<file path="src/rtl/fcims_txn_ctrl.sv">
// ---------------------------------------------------------------------------
// fcims_txn_ctrl
// Stock / sales transaction controller. A request taken while idle either
// restocks (adds qty to stock) or sells (removes qty from stock and prices
// the sale with a 4-cycle shift-add multiply, total = uprice * qty).
// Rejected transactions (overflow past 15 or selling more than in stock)
// leave stock and total untouched and report err with the done pulse.
//
// Ports
//   clk      in   clock, all state changes on the rising edge
//   reset_n  in   asynchronous active-low reset
//   req      in   transaction request (level), sampled only when idle
//   op       in   0 = restock, 1 = sell
//   qty      in   [3:0] cell count
//   uprice   in   [3:0] unit price (sell only)
//   busy     out  high whenever a transaction is in progress
//   done     out  one-cycle completion pulse
//   err      out  1 = last transaction rejected, valid with done
//   stock    out  [3:0] current stock
//   total    out  [7:0] price of the last completed sell
// ---------------------------------------------------------------------------
module fcims_txn_ctrl #(
   parameter logic [3:0] INIT_STOCK = 4'd0
) (
   input  logic       clk,
   input  logic       reset_n,
   input  logic       req,
   input  logic       op,
   input  logic [3:0] qty,
   input  logic [3:0] uprice,
   output logic       busy,
   output logic       done,
   output logic       err,
   output logic [3:0] stock,
   output logic [7:0] total
);

   typedef enum logic [1:0] {
      S_IDLE  = 2'd0,
      S_CHECK = 2'd1,
      S_MUL   = 2'd2,
      S_DONE  = 2'd3
   } state_t;

   state_t      state_reg;
   logic        op_reg;
   logic [3:0]  qty_reg;     // multiplier; shifted right one bit per MUL cycle
   logic [7:0]  mcand_reg;   // multiplicand; shifted left one bit per MUL cycle
   logic [7:0]  acc_reg;
   logic [1:0]  cnt_reg;
   logic [3:0]  stock_reg;
   logic [7:0]  total_reg;
   logic        err_reg;

   // Restock sum kept one bit wider so an overflow past 15 is visible
   // instead of wrapping.
   logic [4:0]  sum_w;
   logic [7:0]  acc_add_w;

   assign sum_w     = {1'b0, stock_reg} + {1'b0, qty_reg};
   assign acc_add_w = acc_reg + (qty_reg[0] ? mcand_reg : 8'd0);

   always_ff @(posedge clk or negedge reset_n) begin
      if (!reset_n) begin
         state_reg <= S_IDLE;
         op_reg    <= 1'b0;
         qty_reg   <= 4'd0;
         mcand_reg <= 8'd0;
         acc_reg   <= 8'd0;
         cnt_reg   <= 2'd0;
         stock_reg <= INIT_STOCK;
         total_reg <= 8'd0;
         err_reg   <= 1'b0;
      end else begin
         case (state_reg)
            S_IDLE: begin
               if (req) begin
                  op_reg    <= op;
                  qty_reg   <= qty;
                  mcand_reg <= {4'd0, uprice};
                  err_reg   <= 1'b0;
                  state_reg <= S_CHECK;
               end
            end

            S_CHECK: begin
               if (!op_reg) begin
                  if (sum_w > 5'd15) begin
                     err_reg <= 1'b1;
                  end else begin
                     stock_reg <= sum_w[3:0];
                  end
                  state_reg <= S_DONE;
               end else if (qty_reg > stock_reg) begin
                  err_reg   <= 1'b1;
                  state_reg <= S_DONE;
               end else begin
                  stock_reg <= stock_reg - qty_reg;
                  acc_reg   <= 8'd0;
                  cnt_reg   <= 2'd0;
                  state_reg <= S_MUL;
               end
            end

            S_MUL: begin
               // One multiplier bit per cycle, LSB first; the product is
               // published to total only on the last of the four cycles.
               acc_reg   <= acc_add_w;
               qty_reg   <= qty_reg >> 1;
               mcand_reg <= mcand_reg << 1;
               cnt_reg   <= cnt_reg + 2'd1;
               if (cnt_reg == 2'd3) begin
                  total_reg <= acc_add_w;
                  state_reg <= S_DONE;
               end
            end

            S_DONE: begin
               state_reg <= S_IDLE;
            end

            default: begin
               state_reg <= S_IDLE;
            end
         endcase
      end
   end

   assign busy  = (state_reg != S_IDLE);
   assign done  = (state_reg == S_DONE);
   assign err   = err_reg;
   assign stock = stock_reg;
   assign total = total_reg;

endmodule
</file>
<file path="config.mk">
export PLATFORM = asap7
export DESIGN_NAME = fcims_txn_ctrl
export DESIGN_NICKNAME = d
export VERILOG_FILES = /design/src/rtl/fcims_txn_ctrl.sv
export SDC_FILE = /design/constraint.sdc
export NUM_CORES = 1
export LEC_CHECK = 0
export ABC_CLOCK_PERIOD_IN_PS = 347
export BUFFER_PORTS_ARGS = -buffer_cell BUFx4_ASAP7_75t_R
export CAP_MARGIN = 20
export CORE_MARGIN = 1
export CORE_UTILIZATION = 40
export CORNER = TC
export CTS_CLUSTER_DIAMETER = 10
export DETAILED_ROUTE_END_ITERATION = 6
export GPL_TIMING_DRIVEN = 0
export SLEW_MARGIN = 20
export SYNTH_ARGS = -nofsm -noshare
export SYNTH_HDL_FRONTEND = slang
export SYNTH_SLANG_ARGS = --single-unit
</file>
<file path="constraint.sdc">
# times in ps, capacitances in fF
create_clock -name clk -period 347 [get_ports clk]
set_clock_uncertainty 15 [all_clocks]
set_input_delay 52.05 -clock clk [delete_from_list [all_inputs] [get_ports clk]]
set_output_delay 52.05 -clock clk [all_outputs]
set_load 0.5 [all_outputs]
</file>
# Word-level counts from Yosys, hierarchy flattened
# Cells that the tools add are included.
# totals
regBits	38
in_bits	12
output_inout_bits	15
word_cells	63
# op_classes
n_addsub	4
n_lt_le_gt_ge	2
n_eq_ne	12
mux	24
n_reduce_logical	12
# ops
op	n
8-bit two-way mux	4
8-bit one-hot mux with 2 select lines	2
4-bit two-way mux	4
2-bit inequality test (second input constant)	6
8-bit adder	1
2-bit two-way mux	4
2-bit one-hot mux with 4 select lines	1
4-bit one-hot mux with 2 select lines	1
2-bit AND reduction	4
2-bit nonzero test	4
2-bit == test (second input constant)	3
1-bit two-way mux	6
3-bit inequality test (second input constant)	2
3-bit AND reduction	2
4-bit by 4-bit adder with 5-bit output	1
5-bit by 4-bit greater-than comparator with 1-bit output (second input constant)	1
4-bit greater-than comparator	1
2-bit one-hot mux with 2 select lines	1
4-bit AND reduction	1
4-bit subtractor	1
2-bit by 1-bit adder with 2-bit output (second input constant)	1
2-bit by 1-bit == test with 1-bit output (second input constant)	1
2-bit logical NOT	1
1-bit one-hot mux with 2 select lines	1

# Logic depth before layout (Yosys ltp)
# Gate-level depths: netlist of the first run.
# depth
depth_word	5
depth_mapped	10
ltp_nobuf	10

# Least setup slack after synthesis of the first run
# No wires, ideal clock.
# synth_path
path_type	reg-to-reg
from	reg qty_reg[0]
to	reg total_reg[6], in the netlist total[6]
t_arrival_ps	312.0
required_ps	303.5
path_slack_ps	-8.4
stages_incl_launch_ff	10
path_cell_list	DFFASRHQNx1 -> BUFx3 -> BUFx2 -> OR2x2 -> NOR2x1 -> FAx1 -> OR4x1 -> OAI22x1 -> XNOR2x2 -> AOI21x1
# synth_via
elab_chain_len	2
# synth_rtl
element	line_no	source
from (decl)	47	logic [3:0] qty_reg;
from (signal assigned)	79	qty_reg <= qty;
from (signal assigned)	109	qty_reg <= qty_reg >> 1;
8-bit two-way mux	61	assign acc_add_w = acc_reg + (qty_reg[0] ? mcand_reg : 8'd0);
8-bit adder	61	
to (signal assigned)	113	total_reg <= acc_add_w;
to (decl)	52	logic [7:0] total_reg;
# No other way between the ends.
# A chain may end at the register's enable or synchronous reset.

# Worst setup path in the final report of the first run
# layout_path
from	reg mcand_reg[0]
to	reg total_reg[4], in the netlist total[4]
# layout_via
elab_chain_len	2
# layout_rtl
element	line_no	source
from (decl)	48	logic [7:0] mcand_reg;
from (signal assigned)	80	mcand_reg <= {4'd0, uprice};
from (signal assigned)	110	mcand_reg <= mcand_reg << 1;
8-bit two-way mux	61	
8-bit adder	61	
# No other way between the ends.

==> impl_results.md, run 1 <==
* Root buffer cell: BUFx2
* TNS Setup at 0 ps
* Number of synthesized register bits at 38
* Xor/xnor share of the synthesized area at 9.74%
* CTS clk-pin slew, worst paths at about 38 ps
* Post-synthesis simple-gate area fraction at 18.0%
* Routed M3 length at 291 um
* Kind of critical path: reg -> reg
* Area Overhead vs Synth at 21.8%
* CTS tree: built
* Sink Count at 38
* Compound-Gate Fraction of Synth Area at 21.2%
* Leak Pwr at ~30 nW
* Crit start category: flop
* Register area share after synthesis at 39.6%
* Pre-CTS setup slack at -18.2 ps
* Tot Pwr at slightly above 1 mW
* H-tree depth at 2
* Fraction of final layout cells with drive strength greater than 1 at 40.0%
* Area contributors post-synth: DFFASRHQNx1 40%, XNOR2x2 7.5%, OAI22x1 5.2%
* Core area at approximately 90 sq um
* Max-slew violations at 0
* Vias at 2416
* Fin Hold WS at 5.54 ps
* Cell Area, Placed at 42.7 sq um
* # rows at 35
* Flop2flop setup slack at 6 ps
* Fmax at a little under 3000 MHz
* Worst EP required at 384 ps
* Unique masters post-synth at 35
* M4 WL at 48 um
* Most frequent cell after synthesis: DFFASRHQNx1
* Gp weighted congestion at 0.559
* Max VDD drop at about 4.4 mV
* DIE WIDTH at roughly 12 um
* Total grt overflow at 0
* FF-to-FF Start: mcand_reg[0]$_DFFE_PN0P_
* Post-Syn Area per Cell at between 0.1 and 0.15 sq um
* Total CTS buffers at 5
* WP data arrival at 378 ps
* M2 WL at 282 um
* Synth top area share at 39.6%
* Die span in y at 11.5 um
* Worst skew pair latency at 54 ps
* CP max FO at 3
* DRT iter0 DRCs at 79
* Hold Fails Final Rpt at 0
* Pre-Repair DR Iteration Count at 3
* Largest net degree at the start of global routing at 39
* Relative slew slack at 66.1%
* Vias in the first global route at 2178
* Final #Nets at 343
* HP Class: in -> reg
* Wire length after detailed routing at 635 um
* Crit path launch: mcand_reg[0]$_DFFE_PN0P_
* Synth area leader: DFFASRHQNx1
* Outcome: completed
* Final worst slack at 5.61 ps
* HPWL reported at the end of detailed placement at 466 um
* Vias per inst at 6.04
* Clock tree buffer depth at 2
* IO Count at 27
* Async set-reset flop share out of synthesis at between 90% and 100%
* Reg2reg path depth at 10
* Layout Cell Area excl Fill at around 44 sq um
* Largest family of logic cells by synthesized area: compound AO/OA/AOI/OAI gates
* Synth warn at 1
* Antenna-violating nets left at 0
* Final Critical Period at 341 ps
* Total GRT Usage at under 10%
* RSZ-0062 raised after global routing: true
* Crit Reg-Reg Endpoint: total[4]$_DFFE_PN0P_
* # diodes at 0
* Hold_sp: uprice[0]
* Initial Util at 40.5%
* Final Cycle Share at 98.4%
* Hold Path End: mcand_reg[0]$_DFFE_PN0P_
* PwrDens at 23200 nW/um^2
* Drc violations at 0
* Full die area at 133 sq um
* Worst hold path cell count at 2
* Cell Area, Synth at 36.4 sq um
* Maxcap violations at 0
* Post-synth top flop: DFFASRHQNx1
* # port buffers at 26
* Synth top cells by count: 38 x DFFASRHQNx1, 27 x INVx1, 17 x XNOR2x2
* First-pass GRT wire length at 1.06 mm
* Crit path capture type: flop
* Post-synthesis adder-cell area fraction at 4.37%
* Slew @ Worst Pin at 108 ps
* Syn Inst Count at roughly 250
* WL/cell at between 1.5 and 2 um
* Endpoints failing setup at 0
* FILL cells at around 510
## layout make-up
class                           instances  area, sq um  share of cell area, %
Multi-Input combinational cell        169         19.5                   44.0
Sequential cell                        38         14.4                   32.5
Timing Repair Buffer                   34         3.32                   7.50
Tap cell                               70         2.04                   4.60
Tie cell                               38         1.66                   3.75
Inverter                               29         1.33                   2.99
Buffer                                 14         1.22                   2.76
Clock buffer                            7        0.744                   1.68
Clock inverter                          1       0.0875                  0.197
## how the worst max path moves through the flow
stage,slack [ps],to,depth (start not counted)
2_1_floorplan,0.3,total[6]$_DFFE_PN0P_,9
3_3_place_gp,-18,total[6]$_DFFE_PN0P_,9
3_5_place_dp,-18,total[6]$_DFFE_PN0P_,9
4_1_cts,0.2,total[4]$_DFFE_PN0P_,10
5_1_grt,-0.6,total[4]$_DFFE_PN0P_,10
6_report,6,total[4]$_DFFE_PN0P_,10
## timing repair
| item | CTS | global route |
|---|---|---|
| endpoints found under the setup margin | 6 | 9 |
| gates resized for setup | 0 | 5 |
| setup buffers | 4 | 2 |
| hold buffers | 1 | 1 |
| pin swaps | 1 | 2 |
| hold endpoints to repair | 38 | 1 |
## stage by stage
| step | util [%] | cells |
|---|---|---|
| finish | 49.4 | 400 |
| detailed placement | 47.6 | 385 |
| global placement | 47.6 | 385 |
| floorplan | - | 289 |
| CTS | 48.9 | 397 |
| global route | 49.4 | 400 |
## per-layer routing
layer | up-vias | track usage [%] | share of wire [%]
M7 | - | 0 | 0
M3 | 96 | 11.1 | 46
M4 | 16 | 2.15 | 7.6
M1 | 952 | - | -
M2 | 1352 | 15.1 | 44
M5 | 0 | 1.55 | 2.0
M6 | 0 | 0 | 0
## report_power, final
group / switching, mW / leakage, nW / internal (mW)
registers: 0.0546 / 6.47 / 0.215
logic: 0.319 / 22.9 / 0.356
clock network: 0.0451 / 0.989 / 0.0377
total: 0.419 / 30.4 / 0.609
## layout by cell type, fill, tap and decap left out, types with 2 or more instances in the layout
master       count
OR2x2            4
OR2x6            2
INVx1           26
NAND2x1         14
DFFASRHQNx1     38
AO32x1           3
BUFx6f           2
OAI22x1         13
BUFx3            7
AND2x2          14
BUFx2           17
NOR2x1          15
OR4x1            3
TIEHIx1         38
INVx2            2
OA21x2           6
AOI21x1         10
OR3x1            6
BUFx4           26
AO22x1           2
OA211x2          9
XNOR2x2         17
AND3x1           8
AO21x2           4
MAJx2            9
XOR2x2           4
AO21x1           9
FAx1             2
NAND2x2          2
OAI21x1          6
## kinds of logic after synthesis
kind of cell,Yosys count
compound gates,65
simple gates,71
buf+inv,44
fa+ha+maj,11
flops,38
xor+xnor,22
other cells,1
## worst max-delay path: stages, from the launching register on
cell and delay (ps):
DFFASRHQNx1 71, OR2x2 29, MAJx2 27, OR3x1 30, AND2x4 24, INVx3 8, FAx1 18, XNOR2x2 37
XNOR2x2 37, AND2x2 19, AO21x1 22
No activity file was read; power rests on OpenSTA's default activity.
==> run 2: changes to the inputs <==
--- a/config.mk
+++ b/config.mk
@@ -8,12 +8,16 @@
 export ABC_CLOCK_PERIOD_IN_PS = 347
 export BUFFER_PORTS_ARGS = -buffer_cell BUFx4_ASAP7_75t_R
 export CAP_MARGIN = 20
+export CELL_PAD_IN_SITES_DETAIL_PLACEMENT = 2
+export CELL_PAD_IN_SITES_GLOBAL_PLACEMENT = 2
 export CORE_MARGIN = 1
-export CORE_UTILIZATION = 40
+export CORE_UTILIZATION = 37
 export CORNER = TC
 export CTS_CLUSTER_DIAMETER = 10
 export DETAILED_ROUTE_END_ITERATION = 6
 export GPL_TIMING_DRIVEN = 0
+export MAX_ROUTING_LAYER = M5
+export PLACE_DENSITY_LB_ADDON = 0.1
 export SLEW_MARGIN = 20
 export SYNTH_ARGS = -nofsm -noshare
 export SYNTH_HDL_FRONTEND = slang
==> run 2 against run 1 <==
Against the previous run:
- sequential share of layout area hardly changed
- global-route usage up 2.8 points
- non-clock buffer count rose by 2
- flip-flop and latch count is the same
- cell count rose by 1.0%
- largest cell class unchanged
- largest power group unchanged
==> impl_results.md, run 2 (same netlist as run 1, synthesis figures left out) <==
* Outcome: completed
* Vias per inst at between 6 and 7
* TNS Setup at 0 ps
* Worst hold path cell count at 2
* Total grt overflow at 0
* Hold Fails Final Rpt at 0
* Area Overhead vs Synth at 21.8%
* RSZ-0062 raised after global routing: false
* Antenna-violating nets left at 0
* Wire length after detailed routing at ~730 um
* Core area at 96.1 sq um
* Fmax at 2920 MHz
* Slowest CP cell: DFFASRHQNx1
* Endpoints failing setup at 0
* Vias in the first global route at 2452
* Layout Cell Area excl Fill at 44.3 sq um
* Final Cycle Share at around 100%
* Final #Nets at 345
* Worst skew pair latency at approximately 56 ps
* CP max FO at 3
* Critical path, cell by cell: OR2x2 > MAJx2 > OR3x1 > AND2x2 > INVx2 > FAx1 > XNOR2x2 > XNOR2x2 > AND2x2 > AO21x1
* Kind of critical path: reg -> reg
* Crit-path leading delay family: simple AND/OR/NAND/NOR gates
* First-pass GRT wire length at 1.21 mm
* CP Depth at 10
* H-tree depth at 2
* M2 WL at 344 um
* Clock tree buffer depth at 2
* WL/cell at 1.81 um
* Most frequent cells in the layout: 38 x DFFASRHQNx1, 38 x TIEHIx1, 26 x INVx1, 26 x BUFx4
* Max VDD drop at 4.35 mV
* Cell Area, Placed at 42.8 sq um
* Routed M3 length at 344 um
* PwrDens at around 23000 nW/um^2
* Leak Pwr at 30.1 nW
* Full die area at 142 sq um
* Relative slew slack at between 60% and 70%
* Total CTS buffers at 5
* Maxcap violations at 0
* CTS tree: built
* Max-slew violations at 0
* DRT iter0 DRCs at 54
* Gp weighted congestion at 0.557
* CP peak stage delay at 71 ps
* # port buffers at 26
* Worst EP required at approximately 390 ps
* Vias at about 2500
* Sink Count at 38
* WP data arrival at 381 ps
* HPWL reported at the end of detailed placement at 550 um
* DIE WIDTH at 11.9 um
* Fraction of final layout cells with drive strength greater than 1 at 40.4%
* Fin Hold WS at between 2 and 3 ps
* M4 WL at between 20 and 30 um
* Crit start category: flop
* Drc violations at 0
* Slew @ Worst Pin at 110 ps
* Die span in y at 11.9 um
* Total GRT Usage at under 10%
* HP Class: in -> reg
* Pre-Repair DR Iteration Count at 2
* Reg2reg path depth at 10
* Initial Util at 37.9%
* # diodes at 0
* CTS clk-pin slew, worst paths at 41 ps
* # rows at 36
* Crit path capture type: flop
* Root buffer cell: BUFx2
* IO Count at 27
* Worst Path Buf+Inv at 1
* Largest net degree at the start of global routing at 39
* Final Critical Period at 342 ps
==> run 2: worst paths after layout <==
check                                    startpoint                  endpoint  slack (ps)
max reg2reg                mcand_reg[0]$_DFFE_PN0P_      total[4]$_DFFE_PN0P_           5
min                                       uprice[0]  mcand_reg[0]$_DFFE_PN0P_           3
min reg2reg                         err$_DFFE_PN0P_           err$_DFFE_PN0P_          40
max                        mcand_reg[0]$_DFFE_PN0P_      total[4]$_DFFE_PN0P_           5
min in group asynchronous                   reset_n        op_reg$_DFFE_PN0P_           4
max in group asynchronous                   reset_n      total[5]$_DFFE_PN0P_         279
==> run 2: timing repair <==
item                                    4_1_cts  5_1_grt
setup buffers                                 5        3
hold buffers                                  2        0
gates cloned                                  0        0
endpoints found under the setup margin        6        4
gates resized for setup                       2        2
pin swaps                                     2        3
hold endpoints to repair                     39        0
==> run 2: metal layers <==
layer | vias up | global-route usage [%] | part of all wire (%)
M7 | - | - | 0
M6 | 0 | - | 0
M5 | 0 | 1.68 | 1.9
M4 | 15 | 1.65 | 3.7
M3 | 52 | 13.0 | 47
M2 | 1458 | 16.9 | 47
M1 | 955 | - | -
==> run 2: cell type report <==
type,count,area (sq um)
Fill cell,616,51.7
Multi-Input combinational cell,169,19.5
Sequential cell,38,14.4
Timing Repair Buffer,36,3.50
Tap cell,72,2.10
Tie cell,38,1.66
Inverter,29,1.31
Buffer,14,1.25
Clock buffer,5,0.365
Clock inverter,3,0.248
==> run 2: where the power goes <==
| group | internal, mW | total [mW] | switching [mW] | leakage [nW] |
|---|---|---|---|---|
| clock network | 0.0191 | 0.0684 | 0.0494 | 0.622 |
| logic | 0.359 | 0.686 | 0.327 | 23.0 |
| registers | 0.215 | 0.270 | 0.0550 | 6.47 |
| total | 0.593 | 1.02 | 0.431 | 30.1 |
==> run 2: stage by stage <==
stage | utilization (%) | std cells | power [mW] | setup slack (ps)
after global placement | 44.6 | 387 | 0.931 | -20.9
after global routing | 46.1 | 404 | 1.07 | 0.784
final | 46.1 | 404 | 1.02 | 4.89
after floorplan | - | 289 | 0.825 | 0.289
after detailed placement | 44.6 | 387 | 0.939 | -22.0
after CTS | 45.7 | 401 | 1.02 | 1.39
==> run 3: changes to the inputs <==
--- a/config.mk
+++ b/config.mk
@@ -5,13 +5,13 @@
 export SDC_FILE = /design/constraint.sdc
 export NUM_CORES = 1
 export LEC_CHECK = 0
-export ABC_CLOCK_PERIOD_IN_PS = 347
+export ABC_CLOCK_PERIOD_IN_PS = 315
 export BUFFER_PORTS_ARGS = -buffer_cell BUFx4_ASAP7_75t_R
 export CAP_MARGIN = 20
 export CELL_PAD_IN_SITES_DETAIL_PLACEMENT = 2
 export CELL_PAD_IN_SITES_GLOBAL_PLACEMENT = 2
 export CORE_MARGIN = 1
-export CORE_UTILIZATION = 37
+export CORE_UTILIZATION = 40
 export CORNER = TC
 export CTS_CLUSTER_DIAMETER = 10
 export DETAILED_ROUTE_END_ITERATION = 6
==> constraint.sdc (replaced) <==
# times in ps, capacitances in fF
create_clock -name clk -period 315 [get_ports clk]
set_clock_uncertainty 15 [all_clocks]
set_input_delay 47.25 -clock clk [delete_from_list [all_inputs] [get_ports clk]]
set_output_delay 47.25 -clock clk [all_outputs]
set_load 0.5 [all_outputs]
==> run 3 against run 2 <==
Against the previous run:
- the flow now finishes with violations (negative setup slack)
- design area grew 6.1%
- power grew 20%
- die area shrank 6.3%
- routed wire length grew 6.3%
- combinational power grew 23%
- non-clock buffer count grew 20
- maximum frequency grew 0.39%
- critical endpoint unchanged
- highest routed layer unchanged
==> impl_results.md, run 3 (same netlist as run 1, synthesis figures left out) <==
* Most frequent cells in the layout: 38 x DFFASRHQNx1, 38 x TIEHIx1, 26 x BUFx4
* Slew @ Worst Pin at 94.1 ps
* Clock tree buffer depth at 2
* Fraction of final layout cells with drive strength greater than 1 at 46.0%
* CTS clk-pin slew, worst paths at approximately 39 ps
* Vias in the first global route at 2590
* Kind of critical path: reg -> reg
* Max-slew violations at 0
* Crit start category: flop
* Root buffer cell: BUFx2
* Total CTS buffers at 5
* PwrDens at roughly 26000 nW/um^2
* Total GRT Usage at 9.74%
* IO Count at 27
* Outcome: complete, but fails checks
* Critical path, cell by cell: OR2x2 > MAJx2 > OR3x1 > AND2x2 > INVx2 > FAx1 > XNOR2x2 > XNOR2x2 > AND2x2 > AO21x1
* Relative slew slack at a little over two thirds
* Pre-Repair DR Iteration Count at 3
* WP data arrival at 380 ps
* RSZ-0062 raised after global routing: true
* Area Overhead vs Synth at 29.2%
* # diodes at 0
* Crit-path leading delay family: simple AND/OR/NAND/NOR gates
* # port buffers at 26
* Antenna-violating nets left at 0
* Final Cycle Share at 108%
* Full die area at about 130 sq um
* Worst EP required at 354 ps
* Wire length after detailed routing at 776 um
* Endpoints failing setup at 9
* CP max FO at 2
* Gp weighted congestion at 0.539
* TNS Setup at -105 ps
* Core area at 89.8 sq um
* Initial Util at 40.5%
* Die span in y at 11.5 um
* Worst Path Buf+Inv at 1
* Fmax at approximately 2900 MHz
* Total grt overflow at 0
* Vias at 2637
* WL/cell at roughly 1.8 um
* Max VDD drop at 5.31 mV
* Vias per inst at ~6.2
* Slowest CP cell: DFFASRHQNx1
* CP peak stage delay at ~71 ps
* HP Class: in -> async
* Drc violations at 0
* HPWL reported at the end of detailed placement at between 500 and 600 um
* CTS tree: built
* Final #Nets at 365
* Leak Pwr at around 34 nW
* Final worst slack at -25.8 ps
* H-tree depth at 2
* # rows at 35
* Final Critical Period at 341 ps
* DRT iter0 DRCs at just over 70
* Worst skew pair latency at about 55 ps
* First-pass GRT wire length at 1.29 mm
* Largest net degree at the start of global routing at 39
* DIE WIDTH at approximately 12 um
* Crit path capture type: flop
* Fin Hold WS at 2.08 ps
* Hold Fails Final Rpt at 0
* Sink Count at 38
* Maxcap violations at 0
* Failing checks: negative setup slack
==> run 3: cell count changes in the layout (fill, tap and decap cells not counted), sizes merged <==
cell	before	now
BUF	55	77
INV	32	30
==> run 3: path summary, 6_finish.rpt <==
check	to	cells after the start	from	slack, ps
worst max-delay path	total[4]$_DFFE_PN0P_	10	mcand_reg[0]$_DFFE_PN0P_	-26
worst min-delay path	total[7]$_DFFE_PN0P_	2	reset_n	2
worst max register to register	total[4]$_DFFE_PN0P_	10	mcand_reg[0]$_DFFE_PN0P_	-26
worst min register to register	err$_DFFE_PN0P_	1	err$_DFFE_PN0P_	40
max in group asynchronous	err$_DFFE_PN0P_	2	reset_n	253
min in group clk	qty_reg[3]$_DFFE_PN0P_	2	req	6
==> run 3: metal layers <==
| layer | track usage [%] | vias to the layer above | wire (um) |
|---|---|---|---|
| M1 | - | 994 | - |
| M2 | 18.2 | 1518 | 345 |
| M3 | 14.7 | 107 | 376 |
| M4 | 1.70 | 18 | 38 |
| M5 | 1.80 | 0 | 16 |
| M6 | - | 0 | 0 |
| M7 | - | - | 0 |
==> run 3: through the flow <==
step                      cells  worst slack (ps)  util [%]  total power [mW]  cell area [sq um]
after floorplan             289             -28.8         -             0.912               38.1
after global placement      385             -43.3      47.7              1.03               42.8
after detailed placement    385             -44.7      47.7              1.04               42.8
after CTS                   415             -25.3      51.2              1.20               46.0
after global routing        422             -32.6      52.4              1.29               47.0
final                       422             -25.8      52.4              1.23               47.0
==> run 3: cell type report <==
type	count	area [sq um]
Fill cell	620	42.8
Multi-Input combinational cell	169	19.7
Sequential cell	38	14.4
Timing Repair Buffer	56	5.57
Tap cell	70	2.04
Tie cell	38	1.66
Buffer	14	1.39
Inverter	29	1.37
Clock buffer	7	0.773
Clock inverter	1	0.0729
==> run 3: report_power, final <==
group | internal [mW] | switching [mW]
Sequential | 0.237 | 0.0573
Combinational | 0.455 | 0.388
Clock | 0.0440 | 0.0514
Total | 0.736 | 0.497
==> run 3: timing repair <==
item,in CTS,in global routing
pin swaps,8,17
setup buffers,18,8
setup endpoints to repair,16,18
hold endpoints to repair,41,0
gates resized for setup,10,10
hold buffers,4,0
